[config.mk]
export PLATFORM = ihp-sg13g2
export DESIGN_NAME = lut_cfg_seq_flat
export DESIGN_NICKNAME = d
export VERILOG_FILES = /design/src/rtl/lut_cfg_seq_if.sv /design/src/rtl/lut_cfg_seq.sv /design/src/flat_wrapper.sv
export SDC_FILE = /design/constraint.sdc
export NUM_CORES = 1
export LEC_CHECK = 0
export ABC_AREA = 1
export BUFFER_PORTS_ARGS = -buffer_cell sg13g2_buf_2
export CAP_MARGIN = 20
export CORE_MARGIN = 20
export CORE_UTILIZATION = 60
export CTS_BUF_LIST = sg13g2_buf_2
export DETAILED_ROUTE_END_ITERATION = 8
export GPL_TIMING_DRIVEN = 0
export PLACE_DENSITY_LB_ADDON = 0.25
export SLEW_MARGIN = 20
export SYNTH_ARGS = -nofsm -noshare
export SYNTH_HDL_FRONTEND = slang
export SYNTH_SLANG_ARGS = --single-unit
[constraint.sdc]
create_clock -name ACLK -period 7.7 [get_ports ACLK]
set_input_delay 0.385 -clock ACLK [delete_from_list [all_inputs] [get_ports ACLK]]
set_output_delay 0.385 -clock ACLK [all_outputs]
set_load 0.01 [all_outputs]
[src/rtl/lut_cfg_seq_if.sv]
// Control, word-stream and serial-configuration signals of the SoftLUT5 bulk loader.
interface lut_cfg_seq_if #(
   parameter int DATA_W     = 32,
   parameter int GATE_SEL_W = 11
);
   logic                  start;
   logic                  abort;
   logic [GATE_SEL_W-1:0] base_gate;
   logic [GATE_SEL_W:0]   num_gates;
   logic [DATA_W-1:0]     s_tdata;
   logic                  s_tvalid;
   logic                  s_tready;
   logic [GATE_SEL_W-1:0] cfg_gate_sel;
   logic                  cfg_ce;
   logic                  cfg_data;
   logic                  busy;
   logic                  done;
   logic                  err;
   logic [GATE_SEL_W:0]   gates_done;

   modport master (
      output start, abort, base_gate, num_gates, s_tdata, s_tvalid,
      input  s_tready, cfg_gate_sel, cfg_ce, cfg_data, busy, done, err, gates_done
   );

   modport slave (
      input  start, abort, base_gate, num_gates, s_tdata, s_tvalid,
      output s_tready, cfg_gate_sel, cfg_ce, cfg_data, busy, done, err, gates_done
   );
endinterface

[src/rtl/lut_cfg_seq.sv]
// Bulk truth-table loader: shifts one DATA_W word per gate, LSB first, into a range of gates,
// prefetching the next word into a one-entry buffer so consecutive gates shift without bubbles.
module lut_cfg_seq #(
   parameter int TOTAL_GATES = 1512,
   parameter int DATA_W      = 32,
   parameter int GATE_SEL_W  = $clog2(TOTAL_GATES)
) (
   input  logic         ACLK,
   input  logic         ARESET,
   lut_cfg_seq_if.slave bus
);
   localparam int CNT_W = GATE_SEL_W + 1;
   localparam int BIT_W = $clog2(DATA_W);
   localparam logic [GATE_SEL_W+1:0] TOTAL_EXT = (GATE_SEL_W+2)'(TOTAL_GATES);
   localparam logic [BIT_W-1:0]      LAST_BIT  = BIT_W'(DATA_W - 1);
   localparam logic [CNT_W-1:0]      CNT_ONE   = CNT_W'(1);

   typedef enum logic [1:0] {ST_IDLE, ST_WAIT, ST_SHIFT, ST_DONE} state_t;

   state_t                state;
   logic [GATE_SEL_W-1:0] base_q;
   logic [CNT_W-1:0]      num_q;
   logic [CNT_W-1:0]      accepted;
   logic [CNT_W-1:0]      gates_done;
   logic [DATA_W-1:0]     buf_dat;
   logic                  buf_vld;
   logic [DATA_W-1:0]     shreg;
   logic [BIT_W-1:0]      bit_cnt;
   logic [GATE_SEL_W-1:0] gate_sel;
   logic                  cfg_ce;
   logic                  cfg_data;
   logic                  done;
   logic                  err;

   logic [GATE_SEL_W+1:0] end_idx;
   logic                  range_bad;
   logic                  tready;
   logic                  hs;

   // Range check is done two bits wider than the index so base+num can never wrap.
   assign end_idx   = {2'b00, bus.base_gate} + {1'b0, bus.num_gates};
   assign range_bad = (bus.num_gates == '0) || (end_idx > TOTAL_EXT);
   assign tready    = ((state == ST_WAIT) || (state == ST_SHIFT)) && !buf_vld && (accepted < num_q);
   assign hs        = bus.s_tvalid && tready;

   assign bus.s_tready     = tready;
   assign bus.busy         = (state != ST_IDLE);
   assign bus.cfg_gate_sel = gate_sel;
   assign bus.cfg_ce       = cfg_ce;
   assign bus.cfg_data     = cfg_data;
   assign bus.done         = done;
   assign bus.err          = err;
   assign bus.gates_done   = gates_done;

   always_ff @(posedge ACLK or posedge ARESET) begin
      if (ARESET) begin
         state      <= ST_IDLE;
         base_q     <= '0;
         num_q      <= '0;
         accepted   <= '0;
         gates_done <= '0;
         buf_dat    <= '0;
         buf_vld    <= 1'b0;
         shreg      <= '0;
         bit_cnt    <= '0;
         gate_sel   <= '0;
         cfg_ce     <= 1'b0;
         cfg_data   <= 1'b0;
         done       <= 1'b0;
         err        <= 1'b0;
      end else begin
         done <= 1'b0;
         err  <= 1'b0;
         if (bus.abort && (state != ST_IDLE)) begin
            state    <= ST_IDLE;
            cfg_ce   <= 1'b0;
            cfg_data <= 1'b0;
            buf_vld  <= 1'b0;
         end else begin
            case (state)
               ST_IDLE: begin
                  if (bus.start) begin
                     if (range_bad) begin
                        err <= 1'b1;
                     end else begin
                        base_q     <= bus.base_gate;
                        num_q      <= bus.num_gates;
                        gates_done <= '0;
                        accepted   <= '0;
                        state      <= ST_WAIT;
                     end
                  end
               end
               ST_WAIT: begin
                  if (buf_vld) begin
                     shreg    <= buf_dat >> 1;
                     cfg_data <= buf_dat[0];
                     cfg_ce   <= 1'b1;
                     bit_cnt  <= '0;
                     gate_sel <= base_q + gates_done[GATE_SEL_W-1:0];
                     buf_vld  <= 1'b0;
                     state    <= ST_SHIFT;
                  end
               end
               ST_SHIFT: begin
                  cfg_data <= shreg[0];
                  shreg    <= shreg >> 1;
                  bit_cnt  <= bit_cnt + BIT_W'(1);
                  if (bit_cnt == LAST_BIT) begin
                     gates_done <= gates_done + CNT_ONE;
                     if ((gates_done + CNT_ONE) == num_q) begin
                        cfg_ce   <= 1'b0;
                        cfg_data <= 1'b0;
                        done     <= 1'b1;
                        state    <= ST_DONE;
                     end else if (buf_vld) begin
                        // Prefetched word is ready: next gate starts on the very next cycle.
                        shreg    <= buf_dat >> 1;
                        cfg_data <= buf_dat[0];
                        bit_cnt  <= '0;
                        gate_sel <= gate_sel + GATE_SEL_W'(1);
                        buf_vld  <= 1'b0;
                     end else begin
                        cfg_ce   <= 1'b0;
                        cfg_data <= 1'b0;
                        state    <= ST_WAIT;
                     end
                  end
               end
               ST_DONE: begin
                  state <= ST_IDLE;
               end
               default: begin
                  state <= ST_IDLE;
               end
            endcase
            // A fill on the same edge as a consume leaves the buffer holding the new word.
            if (hs) begin
               buf_dat  <= bus.s_tdata;
               buf_vld  <= 1'b1;
               accepted <= accepted + CNT_ONE;
            end
         end
      end
   end
endmodule

[src/flat_wrapper.sv]
// flat-port wrapper written by rule: the top's interface ports become plain ports
module lut_cfg_seq_flat 
#(
   parameter int TOTAL_GATES = 1512,
   parameter int DATA_W      = 32,
   parameter int GATE_SEL_W  = $clog2(TOTAL_GATES)
)
  (ACLK, ARESET, bus_start, bus_abort, bus_base_gate, bus_num_gates, bus_s_tdata, bus_s_tvalid, bus_s_tready, bus_cfg_gate_sel, bus_cfg_ce, bus_cfg_data, bus_busy, bus_done, bus_err, bus_gates_done);
  lut_cfg_seq_if #(.DATA_W(DATA_W), .GATE_SEL_W(GATE_SEL_W)) bus_i ();
  input  logic ACLK;
  input  logic ARESET;
  input wire logic [$bits(bus_i.start)-1:0] bus_start;
  input wire logic [$bits(bus_i.abort)-1:0] bus_abort;
  input wire logic [$bits(bus_i.base_gate)-1:0] bus_base_gate;
  input wire logic [$bits(bus_i.num_gates)-1:0] bus_num_gates;
  input wire logic [$bits(bus_i.s_tdata)-1:0] bus_s_tdata;
  input wire logic [$bits(bus_i.s_tvalid)-1:0] bus_s_tvalid;
  output wire logic [$bits(bus_i.s_tready)-1:0] bus_s_tready;
  output wire logic [$bits(bus_i.cfg_gate_sel)-1:0] bus_cfg_gate_sel;
  output wire logic [$bits(bus_i.cfg_ce)-1:0] bus_cfg_ce;
  output wire logic [$bits(bus_i.cfg_data)-1:0] bus_cfg_data;
  output wire logic [$bits(bus_i.busy)-1:0] bus_busy;
  output wire logic [$bits(bus_i.done)-1:0] bus_done;
  output wire logic [$bits(bus_i.err)-1:0] bus_err;
  output wire logic [$bits(bus_i.gates_done)-1:0] bus_gates_done;
  assign bus_i.start = bus_start;
  assign bus_i.abort = bus_abort;
  assign bus_i.base_gate = bus_base_gate;
  assign bus_i.num_gates = bus_num_gates;
  assign bus_i.s_tdata = bus_s_tdata;
  assign bus_i.s_tvalid = bus_s_tvalid;
  assign bus_s_tready = bus_i.s_tready;
  assign bus_cfg_gate_sel = bus_i.cfg_gate_sel;
  assign bus_cfg_ce = bus_i.cfg_ce;
  assign bus_cfg_data = bus_i.cfg_data;
  assign bus_busy = bus_i.busy;
  assign bus_done = bus_i.done;
  assign bus_err = bus_i.err;
  assign bus_gates_done = bus_i.gates_done;
  lut_cfg_seq #(.TOTAL_GATES(TOTAL_GATES), .DATA_W(DATA_W), .GATE_SEL_W(GATE_SEL_W)) u_core (.ACLK(ACLK), .ARESET(ARESET), .bus(bus_i));
endmodule
==> impl_metrics.json, run 1 <==
{
  "most-common-layout-cells": "164 x nand2_1, 141 x buf_2, 133 x dfrbpq_1",
  "crit_top_cell": "nor2_2",
  "post-cts-setup-buffers": 0,
  "slew_headroom_pct": 90.3,
  "grt_setup_unrepaired": "false",
  "netlist-cell-type-count": 31,
  "drv_fanout": 1,
  "grt_pass1_vias": 6463,
  "coreArea_sq_um": 21300,
  "worst_slew_pin_slew_ns": 0.242,
  "cts_root_buffer": "buf_2",
  "drive_gt1_share_pct": 15.2,
  "drc": 0,
  "ys_ff_latch": 133,
  "diodes": 0,
  "startpoint_type": "flip-flop",
  "crit_path_cell_trace": "buf_8 -> nand3_1 -> nor2_2 -> nand3_1 -> nor2_2 -> inv_2 -> nor2_2 -> inv_2 -> nor2_2 -> and2_1 -> nand2_1 -> xor2_1 -> nor2_1 -> nand2b_1 -> o21ai_1 -> a21oi_2 -> buf_4 -> nand2_2 -> buf_8 -> buf_1 -> buf_16 -> buf_1 -> nand2_1 -> o21ai_1",
  "slowest_stage": "dfrbpq_1",
  "antenna_found_initial": 0,
  "violations": "fanout limit",
  "tap_cells": 0,
  "die_area_sq_um": 35700,
  "totalWireLength_um": 25600,
  "drt-metal2-wl_um": 13000,
  "grt_pass1_wl_um": 41100,
  "dr.first_iter.drc_count": 314,
  "final_common_cell": "nand2_1",
  "clock_path_buffers": 3,
  "clock-skew-final_ns": 0.0392,
  "crit_fanout": 8,
  "syn_nets": 974,
  "critPathMaxStageDelay_ns": 0.22,
  "cp-end-kind": "flip-flop",
  "finalSetupViolations": 0,
  "fin_nets": 1169,
  "vias": 6303,
  "place_congestion": 0.505,
  "portBuffers": 88,
  "worst-path-buf-inv": 8,
  "cts_hold_buffers": 0,
  "p_per_area_nw_per_um2": 173,
  "synth_cells": 914,
  "fp.dieW_um": 189,
  "die_y_um": 189,
  "place_hpwl_um": 20200,
  "yosysWarnings": 1,
  "run_status": "complete, but fails checks",
  "cts_tree": "done",
  "finalPower_mw": 2.59,
  "worstPathArrival_ns": 3.16,
  "wl_metal3_um": 11800,
  "slew_viol_final": 0,
  "rows": 38,
  "clock-sinks": 133,
  "metal4_length_um": 718,
  "tns_ns": 0,
  "hold_path.class": "primary input to flip-flop",
  "seq_area_frac_synth_pct": 49.0,
  "ys.flop_type": "dfrbpq_1",
  "cts_made_buffers": 49,
  "worst_ep_required_time_ns": 7.97,
  "grt_usage_pct": 9.69,
  "avgSynthCellArea_sq_um": 14.5,
  "firstDrtPassIters": 5,
  "p_leak_nw": 470,
  "hold-worst-slack_ns": 0.150,
  "num_io_pins": 89,
  "cp_top_family": "simple AND/OR/NAND/NOR gates",
  "ctsHtreeMaxLevel": 5,
  "cap_violations": 0,
  "grt_remaining_overflow": 0,
  "postRouteAntennaNets": 0,
  "fin_crit_ns": 2.89,
  "grt_max_degree": 17,
  "synth_area_sq_um": 13300,
  "wl_per_cell_um": 23.0,
  "finalHoldViolCount": 0,
  "start_util_pct": 62.4,
  "syn_to_final_growth_pct": 12.6,
  "clkSlewWorstSetupHoldPaths_ns": 0.06,
  "post-route-period-util_pct": 37.6,
  "ir_drop_mv": 2.37,
  "timing.fmax_mhz": 346,
  "postCtsResizedCells": 0,
  "clkLatencyLatePin_ns": 0.42,
  "critical_path_class": "flip-flop to flip-flop",
  "vias_per_cell": 5.67
}
## path summary, 6_finish.rpt
kind / start / end / slack, ns / depth (start not counted)
worst max register to register: u_core.bus.gates_done[0] / u_core.bus.cfg_gate_sel[4] / 4.81 / 24
worst min register to register: u_core.bit_cnt[0] / u_core.bit_cnt[2] / 0.27 / 2
min in group asynchronous: ARESET / u_core.num_q[9] / 0.55 / 4
worst min-delay path: bus_s_tdata[19] / u_core.buf_dat[19] / 0.15 / 3
worst max-delay path: u_core.bus.gates_done[0] / u_core.bus.cfg_gate_sel[4] / 4.81 / 24
max in group asynchronous: ARESET / u_core.buf_dat[29] / 6.68 / 6
## worst reg2reg max path, delay by kind of cell (launching register included)
family,cells,stage delay (ns)
buffers and inverters,8,0.88
XOR/XNOR,1,0.15
AND/OR/NAND/NOR,12,1.20
flip-flops,1,0.22
AO/OA/AOI/OAI,3,0.31
## synthesized netlist by cell type, types with 4 or more instances
cell type,number,share of area [%]
buf_4,10,1.1
nand3b_1,5,0.48
nor2_2,5,0.41
nor2b_1,21,1.4
nor4_1,4,0.33
nand2_1,164,9.0
nor2_1,98,5.4
xnor2_1,26,2.8
nand4_1,4,0.33
and2_1,4,0.27
inv_1,121,5.0
mux2_1,21,2.9
a22oi_1,11,0.90
xor2_1,15,1.6
a21oi_1,75,5.1
o21ai_1,108,7.4
nand2_2,5,0.41
dfrbpq_1,133,49
buf_2,4,0.27
buf_1,19,1.0
nand3_1,33,2.3
nand2b_1,10,0.68
nor3_1,5,0.34
## power breakdown
group          switching (mW)  internal, mW
combinational           0.495         0.357
clock                   0.174         0.127
sequential              0.110          1.32
## kinds of logic after synthesis
group | count (synthesis) | share of synthesized area [%]
flip-flops | 133 | 49.0
multiplexers | 21 | 2.87
AO/OA/AOI/OAI | 198 | 13.8
XOR/XNOR | 41 | 4.48
buffers and inverters | 160 | 8.34
AND/OR/NAND/NOR | 361 | 21.5
## sequential cells by signal, indices dropped and copies added (netlist names), 2 cells and up
signal and count:
u_core.bit_cnt 5, u_core.buf_dat 32, u_core.bus.gates_done 12, u_core.state 2, u_core.accepted 12, u_core.num_q 12, u_core.bus.cfg_gate_sel 11, u_core.shreg 31
u_core.base_q 11
## through the flow
stage | utilization [%] | std cells | setup slack (ns) | instance area, sq um
after global placement | 66.1 | 1002 | 3.96 | 14100
after detailed placement | 68.0 | 1058 | 4.88 | 14500
after CTS | 70.3 | 1112 | 4.84 | 15000
final | 70.3 | 1112 | 4.81 | 15000
after global routing | 70.3 | 1112 | 4.59 | 15000
after floorplan | - | 914 | 4.83 | 13300
## final cells by class
cell class	instances	area, sq um
multi-input combinational	621	5670
clock buffer	49	445
clock inverter	5	27.2
timing repair buffer	144	1200
fill	1058	6340
sequential	133	6520
buffer	37	435
inverter	123	673
## layer usage
layer	up-vias	track usage, %	share of wire, %
Metal3	109	15.9	46
Metal1	3436	-	-
Metal2	2756	23.8	51
Metal4	2	0	2.8
Metal5	-	0	0.027
Power figures use the tool's default switching activity.
==> inputs of run 2 (changes only) <==
- CORE_UTILIZATION: 60 -> 54
- clock period: 7.7 -> 2.55 ns (I/O delays scaled with it)
==> impl_metrics.json, run 2 (synthesis results as in run 1) <==
{
  "worstPathArrival_ns": 2.78,
  "clkLatencyLatePin_ns": 0.44,
  "rows": 40,
  "vias_per_cell": 5.73,
  "cap_violations": 0,
  "coreArea_sq_um": 23700,
  "post-route-period-util_pct": 97.3,
  "firstDrtPassIters": 5,
  "wl_per_cell_um": 23.3,
  "post-place-cells": 1057,
  "die_y_um": 197,
  "timing.fmax_mhz": 403,
  "drive_gt1_share_pct": 15.8,
  "place_hpwl_um": 20200,
  "hold_path.class": "primary input to asynchronous set/reset pin",
  "fin_nets": 1250,
  "clkSlewWorstSetupHoldPaths_ns": 0.06,
  "place_congestion": 0.515,
  "run_status": "complete, but fails checks",
  "p_leak_nw": 569,
  "grt_setup_unrepaired": "true",
  "final_common_cell": "nand2_1",
  "vias": 6835,
  "startpoint_type": "flip-flop",
  "tns_ns": 0,
  "ir_drop_mv": 5.46,
  "worst_slew_pin_slew_ns": 0.263,
  "instances_no_fill": 1193,
  "syn_to_final_growth_pct": 21.5,
  "cts_root_buffer": "buf_2",
  "drv_fanout": 1,
  "grt_pass1_vias": 6772,
  "finalSetupViolations": 0,
  "start_util_pct": 56.2,
  "dr.first_iter.drc_count": 404,
  "critical_path_class": "flip-flop to flip-flop",
  "grt_max_degree": 17,
  "grt_pass1_wl_um": 43200,
  "totalWireLength_um": 27800,
  "worst_ep_required_time_ns": 2.84,
  "violations": "fanout limit",
  "postRouteAntennaNets": 0,
  "die_area_sq_um": 38800,
  "portBuffers": 88,
  "grt_remaining_overflow": 0,
  "crit_fanout": 5,
  "largest_reg_flops": 32,
  "reg_top3": "u_core.buf_dat x32, u_core.shreg x31",
  "cp-end-kind": "flip-flop",
  "cts_made_buffers": 49,
  "nFillCells": 1163,
  "grt_usage_pct": 9.55,
  "ctsHtreeMaxLevel": 5,
  "tap_cells": 0,
  "drc": 0,
  "fp.dieW_um": 197,
  "diodes": 0,
  "cts_tree": "done",
  "clock-skew-final_ns": 0.0298,
  "num_io_pins": 89,
  "slew_headroom_pct": 89.5,
  "slew_viol_final": 0,
  "largest-register": "u_core.buf_dat",
  "most-common-layout-cells": "160 x nand2_1, 148 x buf_2, 130 x dfrbpq_1",
  "antenna_found_initial": 0,
  "finalHoldViolCount": 0,
  "clock-sinks": 133,
  "clock_path_buffers": 3,
  "p_per_area_nw_per_um2": 492,
  "fin_crit_ns": 2.48
}
## run 2: cell types whose count changed in the layout (fill, tap and decap cells not counted), moves of 2 or more
cell and change:
nand2_2 +4, dfrbpq_2 +3, buf_2 +7, dlygate4sd3_1 +59, dfrbpq_1 -3, buf_1 +13
buf_4 +2, nand2_1 -4
## run 2: per-stage QoR
step | setup WS [ns] | hold WS, ns | cell area [sq um] | util, % | total power, mW
floorplan | 0.465 | 0.242 | 13300 | - | 6.09
global placement | 0.275 | 0.270 | 14100 | 59.6 | 6.72
detailed placement | -0.247 | 0.274 | 14500 | 61.3 | 6.93
CTS | 0.000302 | 0.0113 | 15900 | 67.2 | 7.87
global route | -0.105 | 0.0407 | 16100 | 68.2 | 8.44
finish | 0.0683 | 0.0856 | 16100 | 68.2 | 7.95
## run 2: worst paths after layout
check                                         startpoint                  to  slack [ns]  cells after the start
min in group ACLK                         bus_s_tdata[6]   u_core.buf_dat[6]        0.24                      3
worst max register to register  u_core.bus.gates_done[0]   u_core.bus.cfg_ce        0.07                     22
worst min-delay path                              ARESET     u_core.state[1]        0.09                      3
max in group asynchronous                         ARESET  u_core.buf_dat[28]        1.88                      5
worst max-delay path            u_core.bus.gates_done[0]   u_core.bus.cfg_ce        0.07                     22
worst min register to register         u_core.bit_cnt[3]   u_core.bit_cnt[3]        0.29                      2
## run 2: final cells by class
cell class | instances | area [sq um] | area share [%]
sequential | 133 | 6520 | 40.4
multi-input combinational | 621 | 5690 | 35.2
timing repair buffer | 227 | 2390 | 14.8
clock inverter | 5 | 27.2 | 0.169
inverter | 123 | 675 | 4.18
buffer | 35 | 397 | 2.46
clock buffer | 49 | 445 | 2.75
## run 2: where the power goes
part	internal [mW]	switching [mW]	total, mW
clock network	0.383	0.526	0.909
registers	4.00	0.330	4.33
logic	1.17	1.54	2.71
total	5.56	2.39	7.95
## run 2: what timing repair did
item,CTS,global route
resized for setup,2,24
endpoints found under the setup margin,10,93
setup buffers,3,23
hold endpoints to repair,61,6
hold buffers,56,3
pin swaps,2,11
## run 2: worst max-delay path, cell delays in order (launching register included)
cell and delay (ns):
dfrbpq_2 0.21, buf_8 0.08, nand3_1 0.11, nor2_2 0.11, nand3_1 0.14, nor2_2 0.11
inv_2 0.04, nor2_2 0.07, inv_2 0.03, nor2_2 0.07, and2_2 0.13, xnor2_1 0.12
xnor2_1 0.12, nand3_1 0.12, o21ai_1 0.17, buf_1 0.12, buf_1 0.09, buf_1 0.09
buf_1 0.09, nand2_2 0.06, a21oi_2 0.10, nand2_2 0.07, o21ai_1 0.11
## run 2: layer usage
metal   wire, um  global-route usage, %
Metal4      1010                      0
Metal2     14200                   23.3
Metal5        60                      0
Metal3     12500                   15.7
==> inputs of run 3 (changes only) <==
- CORE_UTILIZATION: 54 -> 60
- MAX_ROUTING_LAYER: not set -> Metal4
- clock period: 2.55 -> 2.9 ns (I/O delays scaled with it)
==> impl_metrics.json, run 3 (synthesis results as in run 1) <==
{
  "run_status": "complete, but fails checks",
  "violations": "fanout limit",
  "grt_pass1_vias": 6783,
  "grt_remaining_overflow": 0,
  "totalWireLength_um": 27100,
  "clkSlewWorstSetupHoldPaths_ns": 0.06,
  "vias": 6667,
  "ir_drop_mv": 6.39,
  "slew_viol_final": 0,
  "clock_path_buffers": 3,
  "timing.fmax_mhz": 368,
  "slew_headroom_pct": 90.5,
  "slowest_stage": "dfrbpq_1",
  "fin_nets": 1227,
  "largest-register": "u_core.buf_dat",
  "crit_path_cell_trace": "buf_8 -> nand3_1 -> nor2_2 -> nand3_1 -> nor2_2 -> inv_2 -> nor2_2 -> inv_2 -> nor2_2 -> and2_1 -> nand2_1 -> xor2_1 -> nor2_1 -> nand2b_1 -> o21ai_1 -> a21oi_2 -> buf_4 -> nand2_2 -> buf_8 -> buf_2 -> buf_16 -> buf_2 -> nand2_1 -> o21ai_1",
  "crit_top_cell": "nor2_2",
  "post-route-period-util_pct": 93.7,
  "final_common_cell": "nand2_1",
  "p_leak_nw": 440,
  "diodes": 0,
  "worst-path-buf-inv": 8,
  "finalHoldViolCount": 0,
  "vias_per_cell": 5.70,
  "worst_ep_required_time_ns": 3.18,
  "startpoint_type": "flip-flop",
  "cts_root_buffer": "buf_2",
  "finalSetupViolations": 0,
  "drv_fanout": 1,
  "num_io_pins": 89,
  "cp_top_family": "simple AND/OR/NAND/NOR gates",
  "place_congestion": 0.624,
  "postRouteAntennaNets": 0,
  "clock-skew-final_ns": 0.0376,
  "cts_tree": "done",
  "grt_setup_unrepaired": "false",
  "wl_per_cell_um": 23.2,
  "ctsHtreeMaxLevel": 5,
  "largest_reg_flops": 32,
  "die_area_sq_um": 35700,
  "worst_slew_pin_slew_ns": 0.239,
  "hold_path.class": "primary input to flip-flop",
  "syn_to_final_growth_pct": 19.6,
  "coreArea_sq_um": 21300,
  "start_util_pct": 62.4,
  "critPathMaxStageDelay_ns": 0.22,
  "hold-worst-slack_ns": 0.0702,
  "grt_max_degree": 17,
  "post-place-ws_ns": 0.0794,
  "most-common-layout-cells": "164 x nand2_1, 143 x buf_2, 133 x dfrbpq_1",
  "cp-end-kind": "flip-flop",
  "drc": 0,
  "firstDrtPassIters": 4,
  "nFillCells": 957,
  "p_per_area_nw_per_um2": 437,
  "fp.dieW_um": 189,
  "antenna_found_initial": 0,
  "cts_made_buffers": 49,
  "crit_fanout": 8,
  "die_y_um": 189,
  "fin_crit_ns": 2.72,
  "grt_pass1_wl_um": 43500,
  "cap_violations": 0,
  "rows": 38,
  "tap_cells": 0,
  "worstPathArrival_ns": 3.00,
  "dr.first_iter.drc_count": 341,
  "fin_ws_ns": 0.183,
  "critical_path_class": "flip-flop to flip-flop",
  "portBuffers": 88,
  "clkLatencyLatePin_ns": 0.43,
  "drive_gt1_share_pct": 14.6,
  "place_hpwl_um": 20200,
  "clock-sinks": 133,
  "reg_top3": "u_core.buf_dat x32, u_core.shreg x31",
  "grt_usage_pct": 14.2
}
run 3: cell types whose count changed in the layout (fill, tap and decap cells not counted), sizes merged:
cell and change:
buf -20, dlygate4sd3 -3
run 3: routing by layer:
layer   global-route usage [%]  share of wire [%]  wire length (um)  up-vias
Metal2                    25.9                 53             14400     2983
Metal1                       -                  -                 -     3543
Metal3                    16.1                 45             12200      141
Metal5                       -                  0                 0        -
Metal4                       0                2.1               573        0
run 3: final cells by class:
type                            count  area (sq um)  area share [%]
Inverter                          123           673            4.23
Clock buffer                       49           445            2.80
Timing Repair Buffer              202          2140            13.4
Multi-Input combinational cell    621          5670            35.6
Buffer                             37           435            2.74
Clock inverter                      5          27.2           0.171
Sequential cell                   133          6520            41.0
run 3: worst paths after layout:
check                                         start                         end  slack (ns)  depth (start not counted)
min in group asynchronous                    ARESET          u_core.accepted[0]        0.30                          4
hold / removal                         bus_s_tvalid         u_core.accepted[11]        0.07                          5
setup / recovery           u_core.bus.gates_done[0]  u_core.bus.cfg_gate_sel[4]        0.18                         24
max in group asynchronous                    ARESET          u_core.buf_dat[26]        2.13                          6
hold reg to reg                   u_core.bit_cnt[0]           u_core.bit_cnt[2]        0.27                          2
setup reg to reg           u_core.bus.gates_done[0]  u_core.bus.cfg_gate_sel[4]        0.18                         24
run 3: tightest hold or removal path: cells and delay by family:
kind	cells	cell delay, ns
simple gates	3	0.21
buf+inv	1	0.06
compound gates	1	0.04
run 3: timing repair:
action                                  4_1_cts  5_1_grt
hold endpoints to repair                     58        0
hold buffers                                 56        0
endpoints found under the setup margin        0        6
gates resized for setup                       0        2
setup buffers                                 0        2
run 3: stage by stage:
stage	setup TNS, ns	area, sq um	total power [mW]	util (%)	cells
detailed placement	0	14500	6.09	68.0	1058
global placement	-74.40	14100	5.92	66.1	1002
CTS	0	15900	6.92	74.6	1168
global route	0	15900	7.35	74.6	1170
floorplan	0	13300	5.37	-	914
finish	0	15900	6.95	74.6	1170
run 3: power by group:
part           internal [mW]  total [mW]  switching [mW]
logic                  0.992        2.34            1.34
registers               3.52        3.81           0.297
clock network          0.337       0.805           0.468
